## src/rtl/switch_debounce_pulse.sv

```systemverilog
// rtl/switch_debounce_pulse.sv - switch synchronizer, debouncer and rise/auto-repeat/fall pulse generator
module switch_debounce_pulse #(
    parameter int DEBOUNCE_CYCLES = 500000,
    parameter int HOLD_CYCLES     = 25000000,
    parameter int REPEAT_CYCLES   = 5000000,
    parameter int REPEAT_EN       = 1
) (
    input  logic clk,
    input  logic rst,
    input  logic sw_in,
    output logic level,
    output logic inc_pulse,
    output logic fall_pulse,
    output logic repeat_active
);

    localparam int DW = $clog2(DEBOUNCE_CYCLES + 1);
    localparam int HW = $clog2(HOLD_CYCLES + 1);
    localparam int RW = $clog2(REPEAT_CYCLES + 1);

    typedef enum logic [1:0] {
        LOW    = 2'd0,
        HOLD   = 2'd1,
        REPEAT = 2'd2
    } state_t;

    state_t        state, state_nx;
    logic          sw_meta, sw_sync;
    logic [DW-1:0] deb_cnt;
    logic [HW-1:0] hold_cnt, hold_nx;
    logic [RW-1:0] rep_cnt, rep_nx;
    logic          differ, accept;
    logic          inc_nx, fall_nx, repeat_nx;

    assign differ = (sw_sync != level);
    assign accept = differ && (deb_cnt == DW'(DEBOUNCE_CYCLES - 1));

    always_ff @(posedge clk) begin
        if (rst) begin
            sw_meta <= 1'b0;
            sw_sync <= 1'b0;
            deb_cnt <= '0;
            level   <= 1'b0;
        end else begin
            sw_meta <= sw_in;
            sw_sync <= sw_meta;
            if (accept) begin
                level   <= ~level;
                deb_cnt <= '0;
            end else if (differ) begin
                deb_cnt <= deb_cnt + 1'b1;
            end else begin
                deb_cnt <= '0;
            end
        end
    end

    // level is 1 exactly while in HOLD/REPEAT, so accept there always means a fall
    always_comb begin
        state_nx = state;
        hold_nx  = hold_cnt;
        rep_nx   = rep_cnt;
        inc_nx   = 1'b0;
        fall_nx  = 1'b0;
        case (state)
            LOW: begin
                if (accept) begin
                    state_nx = HOLD;
                    inc_nx   = 1'b1;
                    hold_nx  = '0;
                end
            end
            HOLD: begin
                if (accept) begin
                    state_nx = LOW;
                    fall_nx  = 1'b1;
                    hold_nx  = '0;
                    rep_nx   = '0;
                end else if (hold_cnt == HW'(HOLD_CYCLES - 1)) begin
                    if (REPEAT_EN != 0) begin
                        state_nx = REPEAT;
                        inc_nx   = 1'b1;
                        rep_nx   = '0;
                    end
                end else begin
                    hold_nx = hold_cnt + 1'b1;
                end
            end
            REPEAT: begin
                if (accept) begin
                    state_nx = LOW;
                    fall_nx  = 1'b1;
                    hold_nx  = '0;
                    rep_nx   = '0;
                end else if (rep_cnt == RW'(REPEAT_CYCLES - 1)) begin
                    inc_nx = 1'b1;
                    rep_nx = '0;
                end else begin
                    rep_nx = rep_cnt + 1'b1;
                end
            end
            default: begin
                state_nx = LOW;
                hold_nx  = '0;
                rep_nx   = '0;
            end
        endcase
        repeat_nx = (state_nx == REPEAT);
    end

    always_ff @(posedge clk) begin
        if (rst) begin
            state         <= LOW;
            hold_cnt      <= '0;
            rep_cnt       <= '0;
            inc_pulse     <= 1'b0;
            fall_pulse    <= 1'b0;
            repeat_active <= 1'b0;
        end else begin
            state         <= state_nx;
            hold_cnt      <= hold_nx;
            rep_cnt       <= rep_nx;
            inc_pulse     <= inc_nx;
            fall_pulse    <= fall_nx;
            repeat_active <= repeat_nx;
        end
    end

endmodule

```

## config.mk

```make
export PLATFORM = ihp-sg13g2
export DESIGN_NAME = switch_debounce_pulse
export DESIGN_NICKNAME = d
export VERILOG_FILES = /design/src/rtl/switch_debounce_pulse.sv
export SDC_FILE = /design/constraint.sdc
export NUM_CORES = 1
export LEC_CHECK = 0
export BUFFER_PORTS_ARGS = -buffer_cell sg13g2_buf_4
export CAP_MARGIN = 40
export CELL_PAD_IN_SITES_DETAIL_PLACEMENT = 2
export CELL_PAD_IN_SITES_GLOBAL_PLACEMENT = 2
export CORE_MARGIN = 17
export CORE_UTILIZATION = 40
export CTS_CLUSTER_SIZE = 6
export DETAILED_ROUTE_END_ITERATION = 10
export PLACE_DENSITY_LB_ADDON = 0.1
export SYNTH_ARGS = -nofsm -noshare
export SYNTH_HDL_FRONTEND = slang
export SYNTH_SLANG_ARGS = --single-unit
```

## constraint.sdc

```tcl
create_clock -name clk -period 1.7 [get_ports clk]
set_input_delay 0.34 -clock clk [delete_from_list [all_inputs] [get_ports clk]]
set_output_delay 0.34 -clock clk [all_outputs]
set_load 0.005 [all_outputs]
```

## ihp-sg13g2_excerpts/config.mk

```make
# Excerpt of ihp-sg13g2/config.mk
# A value set with ?= is a default, which the design's own settings replace.
export DONT_USE_CELLS += \
sg13g2_lgcp_1 \
sg13g2_sighold \
sg13g2_slgcp_1 \
sg13g2_dfrbp_2
export CORE_MARGIN ?= 17.5
export PLACE_DENSITY ?= 0.65
export MIN_ROUTING_LAYER    ?= Metal2
export MAX_ROUTING_LAYER    ?= Metal5
```

## ihp-sg13g2_excerpts/tech.lef

```lef
# Excerpt of ihp-sg13g2/lef/sg13g2_tech.lef
LAYER Metal2
  TYPE ROUTING ;
  DIRECTION VERTICAL ;
  PITCH 0.48 ;
  WIDTH 0.20 ;
END Metal2
LAYER Metal3
  TYPE ROUTING ;
  DIRECTION HORIZONTAL ;
  PITCH 0.42 ;
  WIDTH 0.20 ;
END Metal3
LAYER Metal4
  TYPE ROUTING ;
  DIRECTION VERTICAL ;
  PITCH 0.48 ;
  WIDTH 0.20 ;
END Metal4
LAYER Metal5
  TYPE ROUTING ;
  DIRECTION HORIZONTAL ;
  PITCH 0.42 ;
  WIDTH 0.20 ;
END Metal5
# Excerpt of ihp-sg13g2/lef/sg13g2_stdcell.lef
SITE CoreSite
  CLASS CORE ;
  SIZE 0.48 BY 3.78 ;
END CoreSite
```

## ihp-sg13g2_excerpts/setRC.tcl

```tcl
# Excerpt of ihp-sg13g2/setRC.tcl
# Resistance in kohm and capacitance in pF, per um of wire. Final timing uses extracted values instead.
set_layer_rc -layer Metal2 -resistance 2.53519E-03 -capacitance 1.69121E-04
set_layer_rc -layer Metal3 -resistance 1.54329E-03 -capacitance 1.82832E-04
set_layer_rc -layer Metal4 -resistance 6.31424E-04 -capacitance 1.66454E-04
set_layer_rc -layer Metal5 -resistance 6.84051E-04 -capacitance 8.57431E-05
set_wire_rc -signal -resistance 2.07259E-03 -capacitance 1.73072E-04
set_wire_rc -clock -resistance 2.48603E-03 -capacitance 1.44812E-04
```

## ihp-sg13g2_excerpts/cells.lib

```liberty
/* Parts of the Liberty data used for synthesis and timing (excerpt, values as in the source).
   Cells: for some kinds of gate, the type with the most instances after synthesis of the first run.
   Some cells of the worst setup path after synthesis of the first run are included. Some of that
   path's arcs have their delay table, with only the index points near the path's slews and loads.
   Further tables are examples, with their first few index points only. Everything else is left out.
   */
/* ihp-sg13g2/lib/sg13g2_stdcell_typ_1p20V_25C.lib */
library (sg13g2_stdcell_typ_1p20V_25C) {
  delay_model : table_lookup;
  capacitive_load_unit (1,pf);
  leakage_power_unit : "1pW";
  time_unit : "1ns";
  voltage_unit : "1V";
  nom_temperature : 25;
  nom_voltage : 1.2;
  operating_conditions (sg13g2_stdcell_typ_1p20V_25C) {
    process : 1;
    temperature : 25;
    voltage : 1.2;
  }
  lu_table_template (TIMING_DELAY_7x7ds1) {
    variable_1 : input_net_transition;
    variable_2 : total_output_net_capacitance;
  }
  power_lut_template (passive_POWER_7x1ds1) {
    variable_1 : input_transition_time;
  }
  cell (sg13g2_a21oi_1) {
    area : 9.072;
    cell_leakage_power : 114.477;
    pin (Y) {
      direction : "output";
      function : "!((A1*A2)+B1)";
      timing () {
        related_pin : "A2";
        timing_sense : negative_unate;
        timing_type : combinational;
        cell_rise (TIMING_DELAY_7x7ds1) {
          index_1 ("0.0186, 0.0966");
          index_2 ("0.001, 0.0234");
          values ( \
            "0.0549455, 0.186451", \
            "0.0831245, 0.219637" \
          );
        }
      }
    }
    pin (A1) {
      direction : "input";
      capacitance : 0.00301392;
    }
    pin (A2) {
      direction : "input";
      capacitance : 0.00304949;
    }
    pin (B1) {
      direction : "input";
      capacitance : 0.00287829;
    }
  }
  cell (sg13g2_buf_8) {
    area : 23.5872;
    pin (X) {
      direction : "output";
      function : "A";
      timing () {
        related_pin : "A";
        timing_sense : positive_unate;
        timing_type : combinational;
        cell_rise (TIMING_DELAY_7x7ds1) {
          index_1 ("0.0186, 0.0966");
          index_2 ("0.001, 0.1872, 0.312");
          values ( \
            "0.0558704, 0.128711, 0.172578", \
            "0.0936785, 0.167695, 0.211413" \
          );
        }
      }
    }
    pin (A) {
      direction : "input";
      capacitance : 0.00856578;
    }
  }
  cell (sg13g2_dfrbpq_1) {
    area : 48.9888;
    cell_leakage_power : 510.516;
    pin (Q) {
      direction : "output";
      function : "IQ";
      timing () {
        related_pin : "CLK";
        timing_sense : non_unate;
        timing_type : rising_edge;
        cell_rise (TIMING_DELAY_7x7ds1) {
          index_1 ("0.0186, 0.0966, 0.174");
          index_2 ("0.001, 0.0234, 0.039");
          values ( \
            "0.156312, 0.221556, 0.264872", \
            "0.193883, 0.259702, 0.303134", \
            "0.219552, 0.28525, 0.328671" \
          );
        }
      }
    }
    pin (CLK) {
      direction : "input";
      capacitance : 0.00276968;
      internal_power () {
        rise_power (passive_POWER_7x1ds1) {
          index_1 ("0.0186, 0.0966");
          values ( \
            "0.0110468, 0.0106605" \
          );
        }
      }
    }
    pin (D) {
      direction : "input";
      capacitance : 0.00141962;
    }
    pin (RESET_B) {
      direction : "input";
      capacitance : 0.00508666;
    }
    ff (IQ,IQN) {
      clear : "RESET_B'";
      clocked_on : "CLK";
      next_state : "D";
    }
  }
  cell (sg13g2_nand2_1) {
    area : 7.2576;
    cell_leakage_power : 81.2456;
    pin (Y) {
      direction : "output";
      function : "!(A*B)";
    }
    pin (A) {
      direction : "input";
      capacitance : 0.00288593;
    }
    pin (B) {
      direction : "input";
      capacitance : 0.00297812;
    }
  }
  cell (sg13g2_nand3_1) {
    area : 9.072;
    pin (Y) {
      direction : "output";
      function : "!(A*B*C)";
      timing () {
        related_pin : "C";
        timing_sense : negative_unate;
        timing_type : combinational;
        cell_fall (TIMING_DELAY_7x7ds1) {
          index_1 ("0.0186, 0.0966");
          index_2 ("0.001, 0.0234");
          values ( \
            "0.0571511, 0.192513", \
            "0.0828929, 0.223763" \
          );
        }
      }
    }
    pin (A) {
      direction : "input";
      capacitance : 0.00287977;
    }
    pin (B) {
      direction : "input";
      capacitance : 0.00300949;
    }
    pin (C) {
      direction : "input";
      capacitance : 0.00297917;
    }
  }
  cell (sg13g2_nor2_1) {
    area : 7.2576;
    cell_leakage_power : 82.9235;
    pin (Y) {
      direction : "output";
      function : "!(A+B)";
    }
    pin (A) {
      direction : "input";
      capacitance : 0.00304068;
    }
    pin (B) {
      direction : "input";
      capacitance : 0.00291906;
    }
  }
  cell (sg13g2_nor4_2) {
    area : 21.7728;
    pin (Y) {
      direction : "output";
      function : "!(A+B+C+D)";
      timing () {
        related_pin : "B";
        timing_sense : negative_unate;
        timing_type : combinational;
        cell_rise (TIMING_DELAY_7x7ds1) {
          index_1 ("0.174, 0.3294");
          index_2 ("0.001, 0.0468");
          values ( \
            "0.148284, 0.429142", \
            "0.171035, 0.469407" \
          );
        }
      }
    }
    pin (A) {
      direction : "input";
      capacitance : 0.00575888;
    }
    pin (B) {
      direction : "input";
      capacitance : 0.00571716;
    }
    pin (C) {
      direction : "input";
      capacitance : 0.00567206;
    }
    pin (D) {
      direction : "input";
      capacitance : 0.00553397;
    }
  }
  cell (sg13g2_or3_1) {
    area : 12.7008;
    pin (X) {
      direction : "output";
      function : "(A+B+C)";
      timing () {
        related_pin : "C";
        timing_sense : positive_unate;
        timing_type : combinational;
        cell_fall (TIMING_DELAY_7x7ds1) {
          index_1 ("0.0186, 0.0966, 0.174");
          index_2 ("0.001, 0.0234, 0.039");
          values ( \
            "0.11264, 0.18736, 0.225768", \
            "0.141305, 0.216676, 0.254781", \
            "0.164365, 0.241043, 0.27962" \
          );
        }
      }
    }
    pin (A) {
      direction : "input";
      capacitance : 0.00259423;
    }
    pin (B) {
      direction : "input";
      capacitance : 0.00252763;
    }
    pin (C) {
      direction : "input";
      capacitance : 0.00240308;
    }
  }
}
```

-- Word-level counts from Yosys, hierarchy flattened
Index checks and enable logic that the tools add are counted.
Widths: inputs -> output; s select.
- latch bits: 0
- output and inout port bits: 4
- memories kept: 0
- memory bits (writable): 0
- input port bits: 3
- register bits: 75
- logic and storage cells: 55
- bits in read-only memories: 0
- add/sub/neg operators: 3
- bitwise gates (word level): 4
- divide/modulo/power cells: 0
- order comparisons: 0
- multiplexer cells: 20
- equality and inequality tests: 10
- $mul: 0
- reductions and logical operators: 8
- shift operators: 0
- operators by type and width (cell ; count):
    $mux 23 ; 4
    $mux 25 ; 3
    $pmux 23 s3 ; 1
    $pmux 25 s2 ; 1
    $add 25x1->25 const B ; 1
    $eq 25x25->1 const B ; 1
    $add 23x1->23 const B ; 1
    $eq 23x23->1 const B ; 1
    $add 19x1->19 const B ; 1
    $eq 19x19->1 const B ; 1
    $mux 2 ; 4
    $ne 3x3->1 const B ; 2
    $pmux 2 s3 ; 1
    $reduce_or 2->1 ; 3
    $mux 1 ; 5
    $eq 2x2->1 const B ; 2
    $not 1->1 ; 4
    $reduce_and 2->1 ; 2
    $pmux 1 s3 ; 1
    $reduce_or 3->1 ; 1
    $eq 2x1->1 const B ; 1
    $logic_not 2->1 ; 1
    $ne 2x1->1 const B ; 1
    $logic_and 1x1->1 ; 1
    $ne 1x1->1 ; 1

-- Depth between registers and ports, before layout
Gate-level depths: netlist of the first run.
- word-level depth: 5
- mapped depth: 11
- mapped depth without buffers: 6

-- Least setup slack after synthesis of the first run
Ideal clock, no wire load.
- path type: register to register
- from: register hold_cnt[1]
- to: register hold_cnt[24]
- period minus slack after synthesis: 1456 ps
- cell stages (with the launch flop): 8
- buffers on the path: 1
- setup slack: 244 ps
- data arrival time: 1330 ps
- library setup time: 126 ps
- required time: 1574 ps
- cell sequence: dfrbpq_1 > nand4_1 > nor4_2 > and4_1 > buf_8 > nand3_1 > or3_1 > a21oi_1
- word-level cells in the longest chain between the ends: 4
- elaborated cells between the ends (all ways): 7
- classes of those cells: add/sub (1); eq/ne (2); mux (3); reduce/logical (1)
- RTL lines (what ; line ; text):
    start, declared ; 30 ; logic [HW-1:0] hold_cnt, hold_nx;
    start signal, assigned ; 121 ; hold_cnt <= hold_nx;
    $add 25x1->25 ; 86 ; hold_nx = hold_cnt + 1'b1;
    $mux 25 ; 79 ; end else if (hold_cnt == HW'(HOLD_CYCLES - 1)) begin
    $mux 25 ; 74 ; if (accept) begin
    $pmux 25 s2 ; 65 ; case (state)
Several ways; a longest one is shown, not always the timed one. The select of a mux whose other input is x is not followed.
A chain may end at the register's enable or synchronous reset.

-- Worst setup path in the final report of the first run
- from: register hold_cnt[1]
- to: register hold_cnt[2]
Same word-level chain as after synthesis.

-- The excerpt's cells in the synthesized netlist of the first run
- instances and area (library cell ; count ; area (um^2)):
    dfrbpq_1 ; 74 ; 3625.2
    nor2_1 ; 51 ; 370.1
    nand2_1 ; 45 ; 326.6
    a21oi_1 ; 41 ; 372.0
    nand3_1 ; 30 ; 272.2
    or3_1 ; 12 ; 152.4
    buf_8 ; 4 ; 94.3
    nor4_2 ; 2 ; 43.5
    other types (24) ; 314 ; 3250.9
    all cells ; 573 ; 8507.2

-- Slew, load and delay along the worst setup path after synthesis of the first run
Ideal clock, no wire load.
- path type: register to register
- clock arrival at the launching flip-flop: 0.0000 ns
- arc by arc (library cell ; timing arc ; transitions ; input transition (ns) ; fanout ; output load (pF) ; arc delay (ns) ; arrival at the output (ns)):
    dfrbpq_1 ; CLK -> Q ; rise -> rise ; 0.0000 ; 6 ; 0.0177 ; 0.1959 ; 0.1959
    nand4_1 ; B -> Y ; rise -> fall ; 0.0813 ; 4 ; 0.0145 ; 0.2025 ; 0.3985
    nor4_2 ; B -> Y ; fall -> rise ; 0.1955 ; 10 ; 0.0268 ; 0.3112 ; 0.7096
    and4_1 ; D -> X ; rise -> rise ; 0.2879 ; 1 ; 0.0087 ; 0.2410 ; 0.9506
    buf_8 ; A -> X ; rise -> rise ; 0.0633 ; 9 ; 0.0278 ; 0.0881 ; 1.0387
    nand3_1 ; C -> Y ; rise -> fall ; 0.0293 ; 2 ; 0.0055 ; 0.0878 ; 1.1265
    or3_1 ; C -> X ; fall -> fall ; 0.0754 ; 1 ; 0.0030 ; 0.1402 ; 1.2667
    a21oi_1 ; A2 -> Y ; fall -> rise ; 0.0347 ; 1 ; 0.0014 ; 0.0632 ; 1.3299
- data arrival time: 1.3299 ns
- required time: 1.5737 ns
- setup slack: 0.2439 ns

==> impl_metrics.ini, run 1 <==
[run_status]
status = complete, but fails checks
violations = max-fanout violations

[hold_path]
whs_path_depth = 2
min_to = sw_meta
hold_class = input port to flop
holdCritStartpoint = sw_in

[routing]
wl_per_cell_um = 27.6
finalWirelength_mm = 19.3
metal3_length_mm = 8.05
drt_pre_antenna_iters = 4
ant_nets = 0
dr.first_iter.drc_count = 256
route.vias.total = 4390
via_per_inst = 6.30
route.metal4.wl_um = 150
drc = 0
metal2_length_mm = 11.0

[pwr]
clkPwrFrac = 0.453
swShare = 0.155
p_seq_frac = 0.527
leakage_nw = 706
combPwrFrac = 0.020
power.density_nw_per_um2 = 450
p_sw_uw = 702
vdd_drop_max_mv = 11.9
finalPower_mw = 4.53
p_int_mw = 3.83

[critical_path]
r2r_setup_slack_ns = 0.12
path_max_fanout = 8
slowest_stage = dfrbpq_1
criticalPathCategory = flop to flop
r2r_cells = 8
worstPathRequired_ns = 1.87
crit_arrival_ns = 1.75
r2r-start = hold_cnt[1]
crit_chain = and4_1 > and3_1 > nand4_1 > a21oi_2 > buf_2 > buf_1 > o21ai_1 > a21oi_1
cp-end-kind = flop
timing.critical_path.buf_inv = 2
worst_setup_path_start_kind = flop
cpPeakStageDelay_ns = 0.24
r2r-end = hold_cnt[2]
crit_family = simple AND/OR/NAND/NOR gates

[die]
die_y_um = 180
core_area_um2 = 20900
die_area_um2 = 32300
start_util = 0.407
fp.dieW_um = 180
io_pins = 7
rows = 38
nWellTaps = 0

[timing]
clock.fmax_mhz = 632
fanout_violations = 1
rsz0062_at_grt = no
layout_setup_ws_ns = 0.118
slew_headroom = 0.806
period_needed_ns = 1.58
tightestPinTransition_ns = 0.487
finalHoldViolCount = 0
maxSlewViolCount = 0
clock_skew_ns = 0.00458
fin_crit_sh = 0.931
setup_viol = 0

[placed_design]
io_buffers = 6
post-place-ws_ns = -0.00265
placed_area_um2 = 9170
hpwlAfterDp_mm = 14.2
gp_congestion = 0.479

[clock_tree]
clk_latency_ns = 0.29
cts_tree = done
cts_max_level = 4
ctsHoldBuffers = 0
cts_buffers = 17
cts_sinks = 74
clockBufferDepth = 2
cts-root-buf = buf_8
clk_pin_slew_ns = 0.03

[logic_synthesis]
ys_seq_elements = 74
netlist-cell-type-count = 32
synth_warnings = 1
netlist_area_um2 = 8510
avgSynthCellArea_um2 = 14.8
seq_area_frac_synth = 0.426
netlist_instances = 573

[global_route]
grt_antenna_before_repair = 0
grt_max_degree = 17
grt_pass1_vias = 4725
grt_pass1_wl_mm = 31.7
grt_overflow_total = 0
grt_use_total = 0.0854

[finish]
fin_area_um2 = 10100
fillers = 1365
regMostFlops = hold_cnt
utilization = 0.482
nNetsFinal = 696
largest_reg_flops = 25
largestRegisters = hold_cnt x25, rep_cnt x23, deb_cnt x19
n_antenna_cell = 0
drive_gt1_frac = 0.0660
area_growth_syn_to_layout_pct = 18.4

[run]
maxCapViolCount = 0
-- cell usage after synthesis (all sizes together) --
master  number  area, um^2
dfrbpq      74        3630
buf         51         459
nor2        51         370
nand2       45         327
a21oi       42         386
o21ai       31         281
nand3       30         272
nor3        26         236
inv         23         125
nand4       23         250
nor4        22         261
nor2b       20         181
and4        15         218
xnor2       15         218
a22oi       14         152
or3         13         167
a221oi      12         174
and3        12         152
xor2        11         160
and2        10        90.7
or2          8        72.6
nand3b       7        88.9
or4          5        72.6
a21o         4        50.8
mux2         4        72.6
nand2b       4        36.3
tiehi        1        7.26
-- routing by layer --
metal   vias up  track usage  share of wire
Metal1     2275            -              -
Metal2     2068        0.223           0.57
Metal3       45        0.129           0.42
Metal4        2            0         0.0078
Metal5        -            0        0.00042
-- cell type report --
type | count | area, um^2 | area share
inverter | 23 | 125 | 0.0124
tie | 74 | 537 | 0.0533
multi-input combinational | 424 | 4310 | 0.428
sequential | 74 | 3630 | 0.360
clock buffer | 17 | 749 | 0.0744
clock inverter | 6 | 32.7 | 0.00324
timing repair buffer | 79 | 689 | 0.0685
-- placed cells by master, fill, tap and decap left out, drive strengths merged, types with 5 or more instances in the layout --
master	Yosys	routed
buf	51	96
dfrbpq	74	74
tiehi	1	74
nor2	51	51
nand2	45	45
a21oi	42	42
o21ai	31	31
nand3	30	30
inv	23	29
nor3	26	26
nand4	23	23
nor4	22	22
nor2b	20	20
xnor2	15	15
and4	15	15
a22oi	14	14
or3	13	13
and3	12	12
a221oi	12	12
xor2	11	11
and2	10	10
or2	8	8
nand3b	7	7
or4	5	5
-- timing repair --
item,4_1_cts,5_1_grt
setup buffers,0,9
gates resized for setup,1,11
setup endpoints to repair,8,42
cloned,0,0
pin swaps,1,5
-- worst register-to-register path: stages (launching register included) --
cell      delay, ns
dfrbpq_1       0.24
and4_1         0.22
and3_1         0.22
nand4_1        0.17
a21oi_2        0.18
buf_2          0.16
buf_1          0.11
o21ai_1        0.09
a21oi_1        0.08
-- worst max-delay path by stage --
stage                      from           end  slack [ns]  cells past startpoint
global route        hold_cnt[8]  hold_cnt[22]     0.00009                      7
global placement    hold_cnt[1]   rep_cnt[10]        0.07                      7
CTS                 deb_cnt[16]  hold_cnt[13]       0.002                      8
finish              hold_cnt[1]   hold_cnt[2]        0.12                      8
floorplan           hold_cnt[1]  hold_cnt[24]        0.24                      7
detailed placement  deb_cnt[16]  hold_cnt[16]      -0.003                      8
-- per-stage QoR --
step / hold WS [ns] / TNS (ns) / cells
5_1_grt: 0.186 / 0 / 697
3_5_place_dp: 0.255 / -0.00265 / 665
3_3_place_gp: 0.248 / 0 / 665
6_report: 0.202 / 0 / 697
4_1_cts: 0.190 / 0 / 688
2_1_floorplan: 0.246 / 0 / 646
-- cell families (layout without fill, tap and decap cells) --
logic type             count (synthesis)  after routing  share of synthesized area
XOR/XNOR                              26             26                     0.0444
AND/OR/NAND/NOR                      291            291                      0.329
multiplexers                           4              4                    0.00853
flip-flops                            74             74                      0.426
buffers and inverters                 74            125                     0.0687
other                                  1             74                   0.000853
AO/OA/AOI/OAI                        103            103                      0.123
-- power by group through the flow --
stage	combinational, mW	sequential [mW]	clock, mW
after floorplan	0.0647	2.40	0
after global placement	0.0817	2.41	0
after detailed placement	0.0843	2.41	0
after CTS	0.0849	2.39	2.09
after global routing	0.101	2.39	2.17
final	0.0889	2.39	2.05
(Power assumes the default switching activity.)
==> run 2, diff against run 1 <==
--- a/config.mk
+++ b/config.mk
@@ -14,6 +14,7 @@
 export CTS_CLUSTER_SIZE = 6
 export DETAILED_ROUTE_END_ITERATION = 10
 export PLACE_DENSITY_LB_ADDON = 0.1
+export RECOVER_POWER = 25
 export SYNTH_ARGS = -nofsm -noshare
 export SYNTH_HDL_FRONTEND = slang
 export SYNTH_SLANG_ARGS = --single-unit
==> impl_metrics.ini, run 2 (synthesis results as in run 1) <==
[run_status]
status = complete, but fails checks
violations = max-fanout violations

[routing]
route.metal4.wl_um = 189
finalWirelength_mm = 19.2
metal2_length_mm = 11.0
route.vias.total = 4383
ant_nets = 0
dr.first_iter.drc_count = 250
drt_pre_antenna_iters = 4
via_per_inst = 6.29
drc = 0
wl_per_cell_um = 27.6
metal3_length_mm = 8.08

[critical_path]
crit_arrival_ns = 1.75
cpPeakStageDelay_ns = 0.24
r2r_cells = 8
r2r-start = hold_cnt[1]
worstPathRequired_ns = 1.87
worst_setup_path_start_kind = flop
cp-end-kind = flop
r2r_setup_slack_ns = 0.12
path_max_fanout = 8
cp-startpoint = hold_cnt[1]
slowest_stage = dfrbpq_1
endpoint = hold_cnt[2]
crit_chain = and4_1 > and3_1 > nand4_1 > a21oi_2 > buf_2 > buf_1 > o21ai_1 > a21oi_1
r2r-end = hold_cnt[2]
criticalPathCategory = flop to flop

[placed_design]
gp_congestion = 0.479
placed_area_um2 = 9170
dp_cells = 665
io_buffers = 6
hpwlAfterDp_mm = 14.2

[timing]
slew_headroom = 0.804
period_needed_ns = 1.58
setup_viol = 0
clock.fmax_mhz = 632
tightestPinTransition_ns = 0.491
clock_skew_ns = 0.00458
finalHoldViolCount = 0
whs_ns = 0.202
maxSlewViolCount = 0
rsz0062_at_grt = no
fanout_violations = 1
fin_crit_sh = 0.930

[clock_tree]
cts_max_level = 4
clk_latency_ns = 0.29
cts_sinks = 74
cts-root-buf = buf_8
cts_buffers = 17
cts_tree = done
clk_pin_slew_ns = 0.03
clockBufferDepth = 2

[finish]
instances_no_fill = 697
n_antenna_cell = 0
largestRegisters = hold_cnt x25, rep_cnt x23, deb_cnt x19
nNetsFinal = 696
area_growth_syn_to_layout_pct = 18.3
drive_gt1_frac = 0.0588
largest_reg_flops = 25
fin_area_um2 = 10100
mostFrequentLayoutCells = 74 x dfrbpq_1, 74 x tiehi, 61 x buf_1, 50 x nor2_1, 45 x nand2_1
regMostFlops = hold_cnt

[global_route]
grt_pass1_wl_mm = 31.7
grt_antenna_before_repair = 0
grt_pass1_vias = 4725
grt_use_total = 0.0854
grt_max_degree = 17
grt_overflow_total = 0

[die]
rows = 38
io_pins = 7
nWellTaps = 0
fp.dieW_um = 180
die_y_um = 180
core_area_um2 = 20900
die_area_um2 = 32300
start_util = 0.407

[pwr]
leakage_nw = 706
power.density_nw_per_um2 = 450
vdd_drop_max_mv = 11.9

[hold_path]
hold_class = input port to flop

[run]
maxCapViolCount = 0
## run 2: worst min-delay path by stage
stage | startpoint | endpoint | slack, ns | cells after the start
finish | sw_in | sw_meta | 0.20 | 2
global route | sw_in | sw_meta | 0.19 | 2
floorplan | sw_meta | sw_sync | 0.25 | 1
global placement | sw_meta | sw_sync | 0.25 | 1
CTS | sw_in | sw_meta | 0.19 | 2
detailed placement | sw_meta | sw_sync | 0.25 | 1
## run 2: metrics by stage
stage          TNS [ns]  utilization  power, mW  worst slack [ns]
4_1_cts               0        0.477       4.56           0.00201
3_5_place_dp   -0.00265        0.439       2.49          -0.00265
3_3_place_gp          0        0.439       2.49            0.0714
2_1_floorplan         0            -       2.47             0.244
5_1_grt               0        0.482       4.65         0.0000904
6_report              0        0.482       4.53             0.118
## run 2: final cells by class
class / instances / area [um^2]
fillers: 1366 / 10800
multi-input cells: 424 / 4310
flip-flops and latches: 74 / 3630
clock buffers: 17 / 749
repair buffers: 79 / 682
tie cells: 74 / 537
inverters: 23 / 125
clock inverters: 6 / 32.7
## run 2: what timing repair did
action / 4_1_cts / 5_1_grt
gates resized for setup: 1 / 11
setup buffers: 0 / 9
endpoints found under the setup margin: 8 / 42
pin swaps: 1 / 5
hold buffers: 0 / 0
## run 2: worst max-delay path, delay by kind of cell, from the launching register on
kind | cells | cell delay, ns
flops | 1 | 0.24
simple gates | 3 | 0.60
buf+inv | 2 | 0.27
compound gates | 3 | 0.35
## run 2: power breakdown
part	internal (mW)	switching, mW	total, mW
sequential	2.38	0.00999	2.39
combinational	0.0303	0.0575	0.0879
clock	1.42	0.633	2.05
total	3.82	0.701	4.53
## run 2: metal layers
layer   vias to the layer above  track usage  share of wire
Metal5                        -            0              0
Metal3                       43        0.129           0.42
Metal1                     2275            -              -
Metal4                        0            0         0.0098
Metal2                     2065        0.223           0.57
==> run 3, diff against run 2 <==
--- a/config.mk
+++ b/config.mk
@@ -10,11 +10,12 @@
 export CELL_PAD_IN_SITES_DETAIL_PLACEMENT = 2
 export CELL_PAD_IN_SITES_GLOBAL_PLACEMENT = 2
 export CORE_MARGIN = 17
-export CORE_UTILIZATION = 40
+export CORE_UTILIZATION = 38
 export CTS_CLUSTER_SIZE = 6
 export DETAILED_ROUTE_END_ITERATION = 10
 export PLACE_DENSITY_LB_ADDON = 0.1
-export RECOVER_POWER = 25
+export RECOVER_POWER = 50
+export SKIP_CTS_REPAIR_TIMING = 1
 export SYNTH_ARGS = -nofsm -noshare
 export SYNTH_HDL_FRONTEND = slang
 export SYNTH_SLANG_ARGS = --single-unit
==> constraint.sdc (replaced) <==
create_clock -name clk -period 1.3 [get_ports clk]
set_input_delay 0.26 -clock clk [delete_from_list [all_inputs] [get_ports clk]]
set_output_delay 0.26 -clock clk [all_outputs]
set_load 0.005 [all_outputs]
==> impl_metrics.ini, run 3 (synthesis results as in run 1) <==
[placed_design]
gp_congestion = 0.466
dp_cells = 762
hpwlAfterDp_mm = 16.3
io_buffers = 6

[routing]
drt_pre_antenna_iters = 5
finalWirelength_mm = 26.6
route.vias.total = 5266
drc = 0
via_per_inst = 6.28
dr.first_iter.drc_count = 302
wl_per_cell_um = 31.7
ant_nets = 0

[global_route]
grt_max_degree = 17
grt_antenna_before_repair = 0
grt_overflow_total = 0
grt_use_total = 0.0883
grt_pass1_vias = 5154
grt_pass1_wl_mm = 34.4

[finish]
largestRegisters = hold_cnt x25, rep_cnt x23, deb_cnt x19
area_growth_syn_to_layout_pct = 38.7
nNetsFinal = 830
multi_input_area_um2 = 4530
instances_no_fill = 839
regMostFlops = hold_cnt
largest_reg_flops = 25
n_antenna_cell = 0
fillers = 1413
drive_gt1_frac = 0.170
mostFrequentLayoutCells = 157 x buf_1, 74 x tiehi, 62 x dfrbpq_1, 41 x nor2_1, 39 x nand2_1
final_common_cell = buf_1
regArea_um2 = 3650

[timing]
clock.fmax_mhz = 662
period_needed_ns = 1.51
finalHoldViolCount = 0
layout_setup_ws_ns = -0.210
tightestPinTransition_ns = 0.253
fin_crit_sh = 1.16
whs_ns = 0.124
setup_viol = 71
slew_headroom = 0.899
rsz0062_at_grt = yes
clock_skew_ns = 0.0109
maxSlewViolCount = 0
fanout_violations = 1

[run_status]
violations = max-fanout violations, negative setup slack
status = complete, but fails checks

[die]
core_area_um2 = 22000
start_util = 0.387
fp.dieW_um = 184
nWellTaps = 0
rows = 39
io_pins = 7
die_area_um2 = 33700
die_y_um = 184

[clock_tree]
cts_sinks = 74
clk_latency_ns = 0.31
cts_max_level = 4
cts_buffers = 17
cts-root-buf = buf_8
cts_tree = done
clockBufferDepth = 2
clk_pin_slew_ns = 0.03

[critical_path]
cp-end-kind = flop
r2r-start = hold_cnt[14]
crit_arrival_ns = 1.68
worstPathRequired_ns = 1.47
criticalPathCategory = flop to flop
cp-startpoint = hold_cnt[14]
path_max_fanout = 3
worst_setup_path_start_kind = flop

[pwr]
power.density_nw_per_um2 = 517
leakage_nw = 690
vdd_drop_max_mv = 24.8

[hold_path]
hold_class = input port to flop
holdCritStartpoint = sw_in

[run]
maxCapViolCount = 0
-- run 3: cell types whose count changed in the layout (fill, tap and decap cells not counted), sizes merged --
cell / change
dlygate4sd2: -1
buf: +143
-- run 3: through the flow --
step	TNS [ns]	setup slack (ns)	cell area (um^2)	power (mW)	utilization
after CTS	-7.64	-0.196	10900	6.07	0.495
final	-8.08	-0.210	11800	6.10	0.536
after detailed placement	-4.98	-0.179	10100	3.27	0.457
after floorplan	-0.497	-0.0593	9190	3.23	-
after global placement	-1.83	-0.105	10100	3.26	0.457
after global routing	-15.01	-0.354	11800	6.26	0.536
-- run 3: final timing paths --
check                                    end  slack [ns]  cells past startpoint
worst max-delay path            hold_cnt[12]       -0.21                      9
worst min-delay path                 sw_meta        0.12                      2
worst max register to register  hold_cnt[12]       -0.21                      9
worst min register to register       sw_sync        0.28                      1
-- run 3: layout make-up --
| type | instances | area share |
|---|---|---|
| clock buffer | 25 | 0.0684 |
| clock inverter | 6 | 0.00277 |
| inverter | 23 | 0.0106 |
| multi-input combinational | 424 | 0.384 |
| sequential | 74 | 0.309 |
| tie | 74 | 0.0455 |
| timing repair buffer | 213 | 0.180 |
-- run 3: layer usage --
metal	track usage	wire [um]	vias up
Metal5	0	0	-
Metal4	0.00120	1080	0
Metal3	0.134	10200	175
Metal2	0.229	15300	2546
Metal1	-	-	2545
-- run 3: power breakdown --
| group | switching [mW] | internal (mW) | total (mW) |
|---|---|---|---|
| registers | 0.00779 | 3.11 | 3.12 |
| clock network | 0.904 | 1.93 | 2.83 |
| logic | 0.101 | 0.0544 | 0.156 |
| total | 1.01 | 5.09 | 6.10 |
-- run 3: critical path, stage by stage (launching register included) --
cell	delay, ns
dfrbpq_1	0.20
nand4_1	0.17
buf_2	0.16
nor3_2	0.10
nand4_1	0.17
buf_1	0.11
buf_1	0.09
a22oi_1	0.12
xnor2_1	0.12
nor2b_1	0.13
